**src/rtl/tff_seq_if.sv**
```systemverilog
// Command/response bundle between the register interface (master) and the tff_seq sequencer (slave).
interface tff_seq_if #(
    parameter int LEN_W = 8,
    parameter int CW    = 4
);
    logic             cmd_valid;
    logic             cmd_ready;
    logic             cmd_op;
    logic [LEN_W-1:0] cmd_len;
    logic             rsp_valid;
    logic [LEN_W-1:0] rsp_len;
    logic [CW-1:0]    rsp_carries;

    modport master (
        output cmd_valid, cmd_op, cmd_len,
        input  cmd_ready, rsp_valid, rsp_len, rsp_carries
    );

    modport slave (
        input  cmd_valid, cmd_op, cmd_len,
        output cmd_ready, rsp_valid, rsp_len, rsp_carries
    );
endinterface

```
**src/rtl/tff_seq.sv**
```systemverilog
// Sequencer driving WE/RE/rstb of one tff delay-line cell, measuring replayed pulses and carry events.
// Optional TFF_SEQ_SHADOW_EN adds a shadow write accumulator and the shadow_err consistency flag.
module tff_seq #(
    parameter int RING_SEGS = 59,
    parameter int LEN_W     = 8,
    parameter int CW        = 4
) (
    input  logic      clk,
    input  logic      rst,
    tff_seq_if.slave  cmd,
    output logic      tff_we,
    output logic      tff_re,
    output logic      tff_rstb,
    input  logic      tff_out,
    input  logic      tff_carry,
    output logic      busy
`ifdef TFF_SEQ_SHADOW_EN
    ,
    output logic      shadow_err
`endif
);

    typedef enum logic [2:0] {IDLE, WRITE, WGAP, READ, CLEAR} state_t;

    localparam logic [LEN_W-1:0] RING_LEN = LEN_W'(RING_SEGS);
    localparam logic [LEN_W-1:0] LEN_ONE  = LEN_W'(1);
    localparam logic [LEN_W-1:0] LEN_MAX  = '1;
    localparam logic [CW-1:0]    CW_ONE   = CW'(1);
    localparam logic [CW-1:0]    CW_MAX   = '1;

    state_t           state_q, state_d;
    logic [LEN_W-1:0] cnt_q, cnt_d;
    logic [LEN_W-1:0] len_q, len_d;
    logic [CW-1:0]    carries_q, carries_d;
    logic             init_q;
    logic             ready_q;
    logic             rsp_valid_q;
    logic             carry_s1, carry_s2;
    logic             carry_edge;
    logic             handshake;
    logic             we_d, re_d, rstb_d, ready_d, busy_d, rsp_valid_d;

    assign handshake       = cmd.cmd_valid && ready_q;
    assign carry_edge      = carry_s1 && !carry_s2;
    assign cmd.cmd_ready   = ready_q;
    assign cmd.rsp_valid   = rsp_valid_q;
    assign cmd.rsp_len     = len_q;
    assign cmd.rsp_carries = carries_q;

    // init_q forces one CLEAR pass after every reset so the cell starts empty.
    always_ff @(posedge clk or posedge rst) begin
        if (rst) begin
            state_q <= IDLE;
            cnt_q   <= '0;
            init_q  <= 1'b1;
        end else begin
            state_q <= state_d;
            cnt_q   <= cnt_d;
            init_q  <= 1'b0;
        end
    end

    always_comb begin
        state_d = state_q;
        cnt_d   = cnt_q;
        case (state_q)
            IDLE: begin
                if (init_q) begin
                    state_d = CLEAR;
                end else if (handshake) begin
                    if (cmd.cmd_op) begin
                        state_d = READ;
                        cnt_d   = RING_LEN;
                    end else if (cmd.cmd_len == '0) begin
                        state_d = WGAP;
                    end else begin
                        state_d = WRITE;
                        cnt_d   = cmd.cmd_len;
                    end
                end
            end
            WRITE: begin
                cnt_d = cnt_q - LEN_ONE;
                if (cnt_q == LEN_ONE) state_d = WGAP;
            end
            WGAP:  state_d = IDLE;
            READ: begin
                cnt_d = cnt_q - LEN_ONE;
                if (cnt_q == LEN_ONE) state_d = CLEAR;
            end
            CLEAR: state_d = IDLE;
            default: state_d = IDLE;
        endcase
    end

    // Pins are decoded from the next state and registered, so they follow the state by one edge cleanly.
    always_comb begin
        we_d        = (state_d == WRITE);
        re_d        = (state_d == READ);
        rstb_d      = (state_d != CLEAR);
        ready_d     = (state_d == IDLE);
        busy_d      = (state_d != IDLE);
        rsp_valid_d = (state_d == CLEAR) && (state_q == READ);
    end

    always_ff @(posedge clk or posedge rst) begin
        if (rst) begin
            tff_we      <= 1'b0;
            tff_re      <= 1'b0;
            tff_rstb    <= 1'b0;
            ready_q     <= 1'b0;
            busy        <= 1'b0;
            rsp_valid_q <= 1'b0;
        end else begin
            tff_we      <= we_d;
            tff_re      <= re_d;
            tff_rstb    <= rstb_d;
            ready_q     <= ready_d;
            busy        <= busy_d;
            rsp_valid_q <= rsp_valid_d;
        end
    end

    always_comb begin
        len_d = len_q;
        if (handshake && cmd.cmd_op) begin
            len_d = '0;
        end else if (state_q == READ && tff_out && len_q != LEN_MAX) begin
            len_d = len_q + LEN_ONE;
        end
    end

    // Carry edges seen during CLEAR are dropped; the counter restarts from zero.
    always_comb begin
        carries_d = carries_q;
        if (state_q == CLEAR) begin
            carries_d = '0;
        end else if (carry_edge && carries_q != CW_MAX) begin
            carries_d = carries_q + CW_ONE;
        end
    end

    always_ff @(posedge clk or posedge rst) begin
        if (rst) begin
            len_q     <= '0;
            carries_q <= '0;
            carry_s1  <= 1'b0;
            carry_s2  <= 1'b0;
        end else begin
            len_q     <= len_d;
            carries_q <= carries_d;
            carry_s1  <= tff_carry;
            carry_s2  <= carry_s1;
        end
    end

`ifdef TFF_SEQ_SHADOW_EN
    logic [LEN_W-1:0] shadow_acc;
    logic [CW-1:0]    shadow_wraps;

    // Mirrors the cell position by counting WE cycles, wrapping at the ring length.
    always_ff @(posedge clk or posedge rst) begin
        if (rst) begin
            shadow_acc   <= '0;
            shadow_wraps <= '0;
        end else if (state_q == CLEAR) begin
            shadow_acc   <= '0;
            shadow_wraps <= '0;
        end else if (state_q == WRITE) begin
            if (shadow_acc == RING_LEN - LEN_ONE) begin
                shadow_acc <= '0;
                if (shadow_wraps != CW_MAX) shadow_wraps <= shadow_wraps + CW_ONE;
            end else begin
                shadow_acc <= shadow_acc + LEN_ONE;
            end
        end
    end

    always_ff @(posedge clk or posedge rst) begin
        if (rst) begin
            shadow_err <= 1'b0;
        end else if (rsp_valid_d) begin
            shadow_err <= (len_d != shadow_acc) || (carries_d != shadow_wraps);
        end
    end
`endif

endmodule

```
**src/flat_wrapper.sv**
```systemverilog
// flat-port wrapper written by rule: the top's interface ports become plain ports
module tff_seq_flat 
#(
    parameter int RING_SEGS = 59,
    parameter int LEN_W     = 8,
    parameter int CW        = 4
)
  (clk, rst, tff_we, tff_re, tff_rstb, tff_out, tff_carry, busy, cmd_cmd_valid, cmd_cmd_op, cmd_cmd_len, cmd_cmd_ready, cmd_rsp_valid, cmd_rsp_len, cmd_rsp_carries);
  tff_seq_if #(.LEN_W(LEN_W), .CW(CW)) cmd_i ();
  input  logic clk;
  input  logic rst;
  output logic tff_we;
  output logic tff_re;
  output logic tff_rstb;
  input  logic tff_out;
  input  logic tff_carry;
  output logic busy;
  input wire logic [$bits(cmd_i.cmd_valid)-1:0] cmd_cmd_valid;
  input wire logic [$bits(cmd_i.cmd_op)-1:0] cmd_cmd_op;
  input wire logic [$bits(cmd_i.cmd_len)-1:0] cmd_cmd_len;
  output wire logic [$bits(cmd_i.cmd_ready)-1:0] cmd_cmd_ready;
  output wire logic [$bits(cmd_i.rsp_valid)-1:0] cmd_rsp_valid;
  output wire logic [$bits(cmd_i.rsp_len)-1:0] cmd_rsp_len;
  output wire logic [$bits(cmd_i.rsp_carries)-1:0] cmd_rsp_carries;
  assign cmd_i.cmd_valid = cmd_cmd_valid;
  assign cmd_i.cmd_op = cmd_cmd_op;
  assign cmd_i.cmd_len = cmd_cmd_len;
  assign cmd_cmd_ready = cmd_i.cmd_ready;
  assign cmd_rsp_valid = cmd_i.rsp_valid;
  assign cmd_rsp_len = cmd_i.rsp_len;
  assign cmd_rsp_carries = cmd_i.rsp_carries;
  tff_seq #(.RING_SEGS(RING_SEGS), .LEN_W(LEN_W), .CW(CW)) u_core (.clk(clk), .rst(rst), .cmd(cmd_i), .tff_we(tff_we), .tff_re(tff_re), .tff_rstb(tff_rstb), .tff_out(tff_out), .tff_carry(tff_carry), .busy(busy));
endmodule
```
**config.mk**
```make
export PLATFORM = ihp-sg13g2
export DESIGN_NAME = tff_seq_flat
export DESIGN_NICKNAME = d
export VERILOG_FILES = /design/src/rtl/tff_seq_if.sv /design/src/rtl/tff_seq.sv /design/src/flat_wrapper.sv
export SDC_FILE = /design/constraint.sdc
export NUM_CORES = 1
export LEC_CHECK = 0
export BUFFER_PORTS_ARGS = -buffer_cell sg13g2_buf_2
export CAP_MARGIN = 20
export CORE_MARGIN = 25
export CORE_UTILIZATION = 40
export DETAILED_ROUTE_END_ITERATION = 7
export PLACE_DENSITY = 0.58
export SLEW_MARGIN = 15
export SYNTH_ARGS = -nofsm -noshare
export SYNTH_HDL_FRONTEND = slang
export SYNTH_SLANG_ARGS = --single-unit
```
**constraint.sdc**
```tcl
create_clock -name clk -period 1.41 [get_ports clk]
set_input_delay 0.282 -clock clk [delete_from_list [all_inputs] [get_ports clk]]
set_output_delay 0.282 -clock clk [all_outputs]
set_load 0.01 [all_outputs]
```
Yosys cells after proc, flatten, opt, wreduce, memory -nomap -nowiden --
Cells that the tools add are included.
Storage, ports and cells: bits in registers 32, input port bits 14, output and inout bits 18
Cells by class: add/sub/neg operators 3, equal/unequal tests 13, mux-type cells 16, reductions and logical operators 17
Operators by type and width (count):
- $mux 8 | 6
- $pmux 8 s2 | 1
- $mux 3 | 5
- $pmux 3 s3 | 1
- $add 8x1->8 const B | 1
- $eq 8x1->1 const B | 1
- $logic_not 8->1 | 1
- $mux 4 | 2
- $ne 8x8->1 const B | 1
- $sub 8x1->8 const B | 1
- $logic_and 1x1->1 | 7
- $eq 3x1->1 const B | 2
- $eq 3x2->1 const B | 2
- $eq 3x3->1 const B | 2
- $logic_not 3->1 | 2
- $ne 3x3->1 const B | 2
- $reduce_bool 2->1 | 3
- $add 4x1->4 const B | 1
- $ne 4x4->1 const B | 1
- $reduce_and 4->1 | 1
- $reduce_bool 3->1 | 1
- $mux 2 | 1
- $ne 2x1->1 const B | 1
- $ne 2x2->1 const B | 1
- other kinds (2) | 2

Longest topological paths before layout --
Gate-level depths: netlist (run 1).
word-level depth 8, gate-level depth with buffers 7, gate-level depth less buffers 5

Worst setup path before layout (run 1) --
OpenSTA, ideal clock, no wires.
kind input port to flip-flop, start in cmd_cmd_valid, end reg u_core.cnt_q[7], setup time 119 ps, arrival time 926 ps, required time 1291 ps, setup slack 365 ps, stages on the path 7, path buffers 2, cells stage by stage and2_1 -> buf_2 -> a21o_1 -> and3_1 -> buf_4 -> o21ai_1 -> a21o_1
Between the ends: cells in the longest elaborated chain, start to end 3
Ends and longest elaborated chain:
- from (decl) | line flat_wrapper.sv:18 | input wire logic [$bits(cmd_i.cmd_valid)-1:0] cmd_cmd_valid;
- $logic_and 1x1->1 | line tff_seq.sv:43 | assign handshake = cmd.cmd_valid && ready_q;
- $ne 2x1->1 (no source line)
- $reduce_and 4->1 (no source line)
- to (signal assigned) | line tff_seq.sv:58 | cnt_q <= cnt_d;
- to (decl) | line tff_seq.sv:32 | logic [LEN_W-1:0] cnt_q, cnt_d;
No other way between the ends. A chain may end at the register's enable or synchronous reset.

Worst setup path after layout (run 1) --
start reg u_core.state_q[1], end reg u_core.cnt_q[5]
Between the ends: cells in the longest elaborated chain, start to end 4, elaborated cells between the ends (all ways) 10
Ends and longest elaborated chain:
- from (decl) | line tff_seq.sv:31 | state_t state_q, state_d;
- from (signal assigned) | line tff_seq.sv:57 | state_q <= state_d;
- $eq 3x1->1 / $eq 3x2->1 (equally long branches) | line tff_seq.sv:66 | case (state_q)
- $reduce_or 2->1 (no source line)
- $reduce_bool 2->1 (no source line)
- $reduce_and 4->1 (no source line)
Parallel ways exist; a longest one is shown, timed or not.

==> impl_results.md, run 1 <==
- Switch share: 16.8%
- Port bufs: 31
- Max-fanout violation count: 0
- CP Launch Type: flop
- Final hold viol count: 0
- Postcts setup bufs: 0
- CP max stage cell: dfrbpq_1
- Fmax: 0.864 GHz
- Crit path to: u_core.cnt_q[5]
- Total GRT Usage: 4.35%
- P&R area growth vs syn: 12.9%
- Synthesized instance count: 183
- Final period utilization: 82.1%
- Initial antenna violation count: 0
- H-tree depth: 3
- Vias per cell: 6.31
- Die height: 137 um
- Initial Util: 42.3%
- FF-to-FF Start: u_core.state_q[1]
- Clock slew at reported path FFs: 0.03 ns
- Clock buffer depth: 2
- Fin nets: 245
- Power per Cell Area: 551 nW/um^2
- CP Class: flop to flop
- GP Congestion: 0.488
- Synth warn: 1
- Part of the power in the clock network: 22.7%
- Cts hold-fix bufs: 0
- Unrepaired setup endpoints after global routing: no
- Yosys top cell by area: dfrbpq_1
- Hpwl dp: 4540 um
- Tmin final: 1.16 ns
- Initial DRC count: 80
- Synth Cell Area: 3060 um^2
- Syn nets: 197
- Setup Skew: 0.00469 ns
- Reg power frac: 69.2%
- Wire per inst: 25.3 um
- Skew-Pair Late Insertion Delay: 0.22 ns
- Maximum ir drop on the vdd rail: 2.60 mV
- Largest family of logic cells by synthesized area: simple AND/OR/NAND/NOR gates
- CTS tree: built
- Worst-Margin Slew: 0.309 ns
- Post-DRT Antenna Nets: 0
- Area share of the largest cell type after synthesis: 51.2%
- Placed cells: 220
- Xor and xnor fraction of the mapped netlist area: 1.42%
- Library cells used by synthesis: 31
- Max Cap Viol: 0
- Status: finished, final reports clean
- Antenna Cells: 0
- Register bit total from synthesis: 32
- # Taps: 0
- Ranking of synthesized cells by area: dfrbpq_1 (51%), o21ai_1 (5.3%), a21oi_1 (4.4%), nor2_1 (3.6%), nand3_1 (3.0%)
- Max Slew Vio Count: 0
- Max-Slew Margin vs Limit: 87.7%
- CP required: 1.50 ns
- Number of global-route vias before repair: 1,465
- Largest net degree at the start of global routing: 9
- Total wire length: 5780 um
- Hold Crit Start: tff_carry
- Via count: 1,445
- Min-delay worst type: primary input to flop
- Worst R2R Setup Slack: 0.25 ns
- Slowest stage delay, CP: 0.25 ns
- Num rows: 22
- Compound-gate portion of the synthesized area: 15.9%
- Area share of and/or/nand/nor cells after synthesis: 24.9%
- Syn Area/Cell: 16.7 um^2
- Int Pwr: 1580 uW
- Post-synthesis mux area share: 0%
- Sw Pwr: 320 uW
- Crit path from: u_core.state_q[1]
- Sink Count: 32
- Clk root buf: buf_4
- Crit path DAT: 1.24 ns
- Worst r2r dst: u_core.cnt_q[5]
- Global-route wire length before repair: 9160 um
- Crit path capture type: flop
- Drc violations: 0
- Seq/Total Area, Yosys: 51.2%
- Total grt overflow: 0
- Core area: 7220 um^2
- Setup-failing EPs final: 0
- TritonCTS buffer count: 9
- Fin cells: 229
- P_leak: 0.250 uW
- Crit path cell chain: buf_1 > nor2_2 > nand2_1 > nor3_1 > nand2b_1 > a22oi_1
- 1st-pass router iterations: 4
- FF-to-FF path depth: 6
- Comb pwr share: 8.1%
- CP max FO: 8
- Setup TNS: 0 ns
- DIE AREA: 18,900 um^2
- Post_cts resized: 0
- IO Count: 32
- Fraction of layout cells with a size suffix above 1: 20.5%
- Die Width: 137 um
cell families (layout without fill, tap and decap cells):
family / count (synthesis) / in the layout
flip-flops: 32 / 32
other: 1 / 1
buffers and inverters: 21 / 67
AND/OR/NAND/NOR: 78 / 78
AO/OA/AOI/OAI: 48 / 48
XOR/XNOR: 3 / 3
how the worst min path moves through the flow:
| stage | endpoint | slack, ns | cells after the start |
|---|---|---|---|
| 2_1_floorplan | u_core.carry_s2 | 0.19 | 0 |
| 3_5_place_dp | u_core.carry_s2 | 0.20 | 0 |
| 5_1_grt | u_core.carry_s1 | 0.12 | 1 |
| 4_1_cts | u_core.carry_s1 | 0.14 | 1 |
| 6_report | u_core.carry_s1 | 0.15 | 1 |
| 3_3_place_gp | u_core.carry_s2 | 0.20 | 0 |
cells in the final DEF, fill, tap and decap left out, types with 2 or more instances in the layout:
cell / synthesis / layout
a21o_1: 4 / 4
a21oi_1: 15 / 15
a221oi_1: 5 / 5
a22oi_1: 6 / 6
and2_1: 5 / 5
and3_1: 5 / 5
buf_1: 1 / 14
buf_2: 3 / 31
buf_4: 1 / 9
dfrbpq_1: 32 / 32
inv_1: 13 / 13
nand2_1: 9 / 9
nand2b_1: 2 / 2
nand3_1: 10 / 10
nand3b_1: 3 / 3
nand4_1: 2 / 2
nor2_1: 15 / 15
nor2_2: 2 / 2
nor2b_1: 7 / 7
nor3_1: 8 / 8
nor4_2: 3 / 3
o21ai_1: 18 / 18
or2_1: 2 / 2
or4_1: 2 / 2
xor2_1: 2 / 2
routing by layer:
layer   global-route usage [%]  wire (um)
Metal2                    11.0       3150
Metal3                    6.83       2580
Metal4                       0         50
Metal5                       0          0
Yosys cell counts, drive strengths merged:
master and instances:
a221oi 5, a22oi 6, and3 5, nor2 17
or3 1, nor4 3, xnor2 1, xor2 2
nor3 9, a21o 4, tiehi 1, or4 2
dfrbpq 32, o21ai 18, nor2b 7, nand3 10
nand2b 2, nand3b 3, inv 13, nand4 2
and2 5, nand2 10, a21oi 15, or2 2
buf 8
power groups by stage:
stage | combinational, uW | clock, uW | sequential, uW
final | 154 | 432 | 1310
after global routing | 170 | 488 | 1320
after floorplan | 66.3 | 0 | 1330
after detailed placement | 161 | 0 | 1320
after CTS | 158 | 445 | 1310
after global placement | 153 | 0 | 1320
worst max-delay path, delay by kind of cell, from the launching register on:
kind                   cells  cell delay [ns]
AOI/OAI and AO/OA          1             0.08
buffers and inverters      1             0.13
DFF                        1             0.25
and+or+nand+nor            4             0.57
registers in the layout, indices dropped and copies added, names as in the netlist:
register	count
u_core.cmd.rsp_len	8
u_core.cnt_q	8
u_core.cmd.rsp_carries	4
u_core.state_q	3
u_core.busy	1
u_core.carry_s1	1
u_core.carry_s2	1
u_core.cmd.cmd_ready	1
u_core.cmd.rsp_valid	1
u_core.init_q	1
u_core.tff_re	1
u_core.tff_rstb	1
u_core.tff_we	1
through the flow:
stage               hold WS [ns]  util (%)  total power, uW  setup WS (ns)  cell area (um^2)
global placement           0.198      46.0             1470          0.186              3320
finish                     0.148      47.8             1900          0.252              3450
global route               0.118      47.8             1980          0.142              3450
CTS                        0.137      47.8             1920          0.241              3450
floorplan                  0.191         -             1390          0.365              3060
detailed placement         0.199      46.0             1480          0.142              3320
layout make-up:
type	instances	area (um^2)
repair buffers	45	383
fillers	429	3770
inverters	13	70.8
multi-input cells	129	1290
flip-flops and latches	32	1570
clock buffers	9	131
tie cells	1	7.26
Power figures use the tool's default switching activity.
==> run 2: changes to the inputs <==
- PLACE_DENSITY: 0.58 -> 0.6
- clock period: 1.41 -> 0.9 ns (I/O delays scaled with it)
==> run 2 against run 1 <==
  * The run now ends with negative setup slack unresolved
  * Sequential power is 56% higher
  * Power is 63% higher
  * Combinational power is 71% higher
  * Flip-flop and latch count stayed put
  * Worst setup slack worse by 0.39 ns
  * Via count is 24% higher
  * Critical path type unchanged
  * Cell area is 22% higher
  * Die area stayed put
  * Hold slack worse by 0.10 ns
  * Sequential share of layout area is 8.1 points lower
  * Non-clock buffer count is 75 higher
  * Clock power is 80% higher
==> impl_results.md, run 2 (synthesis gave the netlist of run 1 again) <==
- Setup-failing EPs final: 23
- Crit path DAT: 1.13 ns
- Maximum ir drop on the vdd rail: 15.3 mV
- Wire per inst: 22.7 um
- Hpwl dp: 5200 um
- Fin nets: 320
- Vias per cell: 5.79
- Wire length on Metal2: 4020 um
- Largest net degree at the start of global routing: 9
- Total GRT Usage: 5.16%
- Die height: 137 um
- Fin cells: 310
- Crit path capture type: flop
- CP max FO: 4
- Initial DRC count: 162
- Total grt overflow: 0
- H-tree depth: 3
- Port bufs: 31
- Design Power: 3100 uW
- Die Width: 137 um
- Max Cap Viol: 0
- CTS tree: built
- Number of global-route vias before repair: 1,793
- Via count: 1,795
- Failing checks: negative setup slack
- Tmin final: 1.04 ns
- Initial Util: 42.3%
- P&R area growth vs syn: 38.2%
- Dpl cell area: 3770 um^2
- Fmax: 0.959 GHz
- CP max stage cell: dfrbpq_2
- Setup Skew: 0.00513 ns
- Clock slew at reported path FFs: 0.04 ns
- Num rows: 22
- CP required: 0.99 ns
- Global-route wire length before repair: 11,100 um
- Clock buffer depth: 2
- Clk root buf: buf_4
- Fraction of layout cells with a size suffix above 1: 29.7%
- Initial antenna violation count: 0
- Sink Count: 32
- Unrepaired setup endpoints after global routing: yes
- Post-DRT Antenna Nets: 0
- Final period utilization: 116%
- P_leak: 0.213 uW
- Max-Slew Margin vs Limit: 93.0%
- Placed cells: 277
- Metal4 WL: 298 um
- Max-fanout violation count: 0
- Worst hold slack: 0.0480 ns
- Core area: 7220 um^2
- Power per Cell Area: 732 nW/um^2
- Drc violations: 0
- IO Count: 32
- Design area: 4230 um^2
- Max Slew Vio Count: 0
- Crit path cell chain: buf_2 > nand3b_1 > buf_4 > nor3_2 > buf_1 > nand3_1 > a21oi_1
- DIE AREA: 18,900 um^2
- Final hold viol count: 0
- Commonest non-fill, non-tap cell in the layout: buf_1
- # Taps: 0
- CP Launch Type: flop
- Total wire length: 7040 um
- 1st-pass router iterations: 4
- Worst-Margin Slew: 0.176 ns
- Antenna Cells: 0
- GP Congestion: 0.494
- Final worst slack: -0.142 ns
- Most frequent cells in the layout: buf_1 (74), buf_2 (46), dfrbpq_1 (28), o21ai_1 (18), a21oi_1 (14)
- CP Class: flop to flop
- TritonCTS buffer count: 9
- Slowest stage delay, CP: 0.22 ns
- DR WL Metal3: 2720 um
- Skew-Pair Late Insertion Delay: 0.22 ns
- Min-delay worst type: primary input to flop
- Status: finished with violations
-- run 2: cell count changes in the layout (fill, tap and decap cells not counted), sizes merged --
cell  change
buf      +81
-- run 2: layout make-up --
cell class,instances,area (um^2)
Fill cell,400,3000
Inverter,13,72.6
Clock buffer,15,174
Timing Repair Buffer,120,1030
Multi-Input combinational cell,129,1370
Tie cell,1,7.26
Sequential cell,32,1570
-- run 2: report_power, final --
group          internal (uW)  switching (uW)
Sequential              1990            60.6
Combinational            130             132
Clock                    440             339
-- run 2: path summary, 6_finish.rpt --
| kind | cells past startpoint | start | slack, ns | endpoint |
|---|---|---|---|---|
| max | 7 | u_core.state_q[0] | -0.14 | u_core.cmd.rsp_len[7] |
| min | 1 | tff_carry | 0.05 | u_core.carry_s1 |
| max reg2reg | 7 | u_core.state_q[0] | -0.14 | u_core.cmd.rsp_len[7] |
| min reg2reg | 0 | u_core.carry_s1 | 0.21 | u_core.carry_s2 |
| max in group asynchronous | 3 | rst | 0.47 | u_core.cmd.rsp_len[7] |
| min in group asynchronous | 2 | rst | 0.22 | u_core.cmd.cmd_ready |
-- run 2: per-layer routing --
| layer | part of all wire [%] | GRT usage [%] | up-vias |
|---|---|---|---|
| Metal1 | - | - | 919 |
| Metal2 | 57 | 13.6 | 817 |
| Metal3 | 39 | 7.63 | 59 |
| Metal4 | 4.2 | 0.0940 | 0 |
| Metal5 | 0 | 0 | - |
-- run 2: stage by stage --
stage | utilization [%] | setup TNS (ns) | setup WS (ns)
after global placement | 52.2 | -2.13 | -0.138
after global routing | 58.5 | -3.63 | -0.219
after detailed placement | 52.2 | -2.97 | -0.199
after CTS | 56.8 | -1.21 | -0.0913
final | 58.5 | -1.97 | -0.142
after floorplan | - | -0.232 | -0.0543
-- run 2: critical path: cells and delay by family (launching register included) --
kind | cells | cell delay (ns)
AO/OA/AOI/OAI | 1 | 0.10
buffers and inverters | 3 | 0.31
flip-flops | 1 | 0.22
AND/OR/NAND/NOR | 3 | 0.29
-- run 2: repair_timing --
action	CTS	global route
setup buffers	11	7
gates resized for setup	16	15
hold endpoints to repair	0	0
pin swaps	27	8
hold buffers	0	0
endpoints found under the setup margin	23	24
==> run 3: changes to the inputs <==
- PLACE_DENSITY: 0.6 -> default
- PLACE_DENSITY_LB_ADDON: default -> 0.08
==> run 3 against run 2 <==
  * Utilization down 1.2 points
  * Sequential share of layout area grew 0.80 points
  * The run still ends with negative setup slack unresolved
  * Cell area down 2.1%
  * Largest cell class unchanged
  * Sequential power barely moved
  * Global-route usage shrank 0.20 points
==> impl_results.md, run 3 (synthesis gave the netlist of run 1 again) <==
- CP top delay family: simple AND/OR/NAND/NOR gates
- Power per Cell Area: 746 nW/um^2
- Final worst slack: -0.0868 ns
- FF-to-FF path depth: 5
- Worst-Margin Slew: 0.177 ns
- GP Congestion: 0.475
- Worst path bufs/invs: 1
- Unrepaired setup endpoints after global routing: yes
- Worst R2R Setup Slack: -0.09 ns
- IO Count: 32
- Clock slew at reported path FFs: 0.04 ns
- 1st-pass router iterations: 4
- Core area: 7220 um^2
- Max-fanout violation count: 0
- Clk root buf: buf_4
- Max-Slew Margin vs Limit: 92.9%
- Total GRT Usage: 4.96%
- Setup-failing EPs final: 18
- Port bufs: 31
- CP max FO: 7
- Antenna Cells: 0
- Fmax: 1.01 GHz
- Max Cap Viol: 0
- Initial Util: 42.3%
- CP required: 0.99 ns
- Drc violations: 0
- Sink Count: 32
- Post-DRT Antenna Nets: 0
- Dpl cell area: 3780 um^2
- Initial DRC count: 173
- Design area: 4140 um^2
- Max Slew Vio Count: 0
- Number of global-route vias before repair: 1,753
- Hold Crit Start: tff_carry
- Skew-Pair Late Insertion Delay: 0.22 ns
- CP Launch Type: flop
- Fillers: 429
- Hpwl dp: 5240 um
- Tmin final: 0.987 ns
- P&R area growth vs syn: 35.3%
- Worst r2r dst: u_core.cnt_q[5]
- Global-route wire length before repair: 10,900 um
- DIE AREA: 18,900 um^2
- Vias per cell: 5.54
- # Taps: 0
- Total wire length: 6680 um
- Failing checks: negative setup slack
- Initial antenna violation count: 0
- Worst hold path endpoint: u_core.carry_s1
- Fin cells: 305
- Wire per inst: 21.9 um
- CP Class: flop to flop
- Commonest non-fill, non-tap cell in the layout: buf_1
- Status: finished with violations
- Num rows: 22
- Fin nets: 315
- Fraction of layout cells with a size suffix above 1: 25.6%
- Slowest stage delay, CP: 0.22 ns
- Crit path capture type: flop
- Maximum ir drop on the vdd rail: 6.38 mV
- Die Width: 137 um
- Crit path cell chain: nor4_2 > nand3_1 > and3_2 > buf_2 > a22oi_1
- H-tree depth: 3
- Min-delay worst type: primary input to flop
- Worst hold slack: 0.0493 ns
- Die height: 137 um
- Via count: 1,689
- CP max stage cell: dfrbpq_2
- Total grt overflow: 0
- Final hold viol count: 0
- FF-to-FF Start: u_core.state_q[0]
- Hold Path Cell Cnt: 1
- CTS tree: built
- P_leak: 0.209 uW
- Placed cells: 279
- Setup Skew: 0.00674 ns
- Crit path DAT: 1.08 ns
- Largest net degree at the start of global routing: 9
- Clock buffer depth: 2
- Final period utilization: 110%
- TritonCTS buffer count: 9
- Most frequent cells in the layout: buf_1 (77), buf_2 (39), dfrbpq_1 (28), o21ai_1 (18), nor2_1 (13)
-- run 3: area by class of cell --
type,instances,area [um^2],area share [%]
Multi-Input combinational cell,129,1350,32.6
Timing Repair Buffer,115,960,23.2
Sequential cell,32,1570,38.1
Tie cell,1,7.26,0.175
Clock buffer,15,174,4.21
Inverter,13,72.6,1.75
-- run 3: metrics by stage --
| step | setup slack [ns] | setup TNS (ns) | utilization (%) | power, uW |
|---|---|---|---|---|
| CTS | -0.0894 | -1.13 | 56.4 | 3120 |
| floorplan | -0.0543 | -0.232 | - | 2180 |
| global route | -0.170 | -2.60 | 57.3 | 3210 |
| detailed placement | -0.152 | -2.23 | 52.3 | 2330 |
| global placement | -0.123 | -1.55 | 52.3 | 2320 |
| finish | -0.0868 | -1.01 | 57.3 | 3090 |
-- run 3: report_power, final --
group          total (uW)  switching (uW)  internal, uW
combinational         258             127           130
clock                 777             338           440
sequential           2050            60.8          1990
-- run 3: repair_timing --
item	CTS	global route
gates resized for setup	15	8
setup buffers	6	5
pin swaps	21	9
setup endpoints to repair	22	24
hold buffers	0	0
-- run 3: worst register-to-register path: cells and delay by family (launching register included) --
kind            cells  stage delay [ns]
compound gates      1             0.08
buf+inv             1             0.10
simple gates        3             0.47
flops               1             0.22
-- run 3: worst max-delay path by stage --
stage | startpoint | endpoint | slack, ns | cells after the start
detailed placement | u_core.state_q[1] | u_core.cnt_q[5] | -0.15 | 5
floorplan | u_core.cnt_q[4] | u_core.state_q[1] | -0.05 | 5
global route | u_core.cnt_q[6] | u_core.tff_re | -0.17 | 6
finish | u_core.state_q[0] | u_core.cnt_q[5] | -0.09 | 5
global placement | cmd_cmd_valid | u_core.state_q[1] | -0.12 | 7
CTS | u_core.cnt_q[3] | u_core.tff_we | -0.09 | 6
-- run 3: per-layer routing --
| metal | routed length, um | track usage (%) |
|---|---|---|
| Metal5 | 0 | 0 |
| Metal4 | 158 | 0 |
| Metal3 | 2710 | 7.27 |
| Metal2 | 3810 | 13.3 |
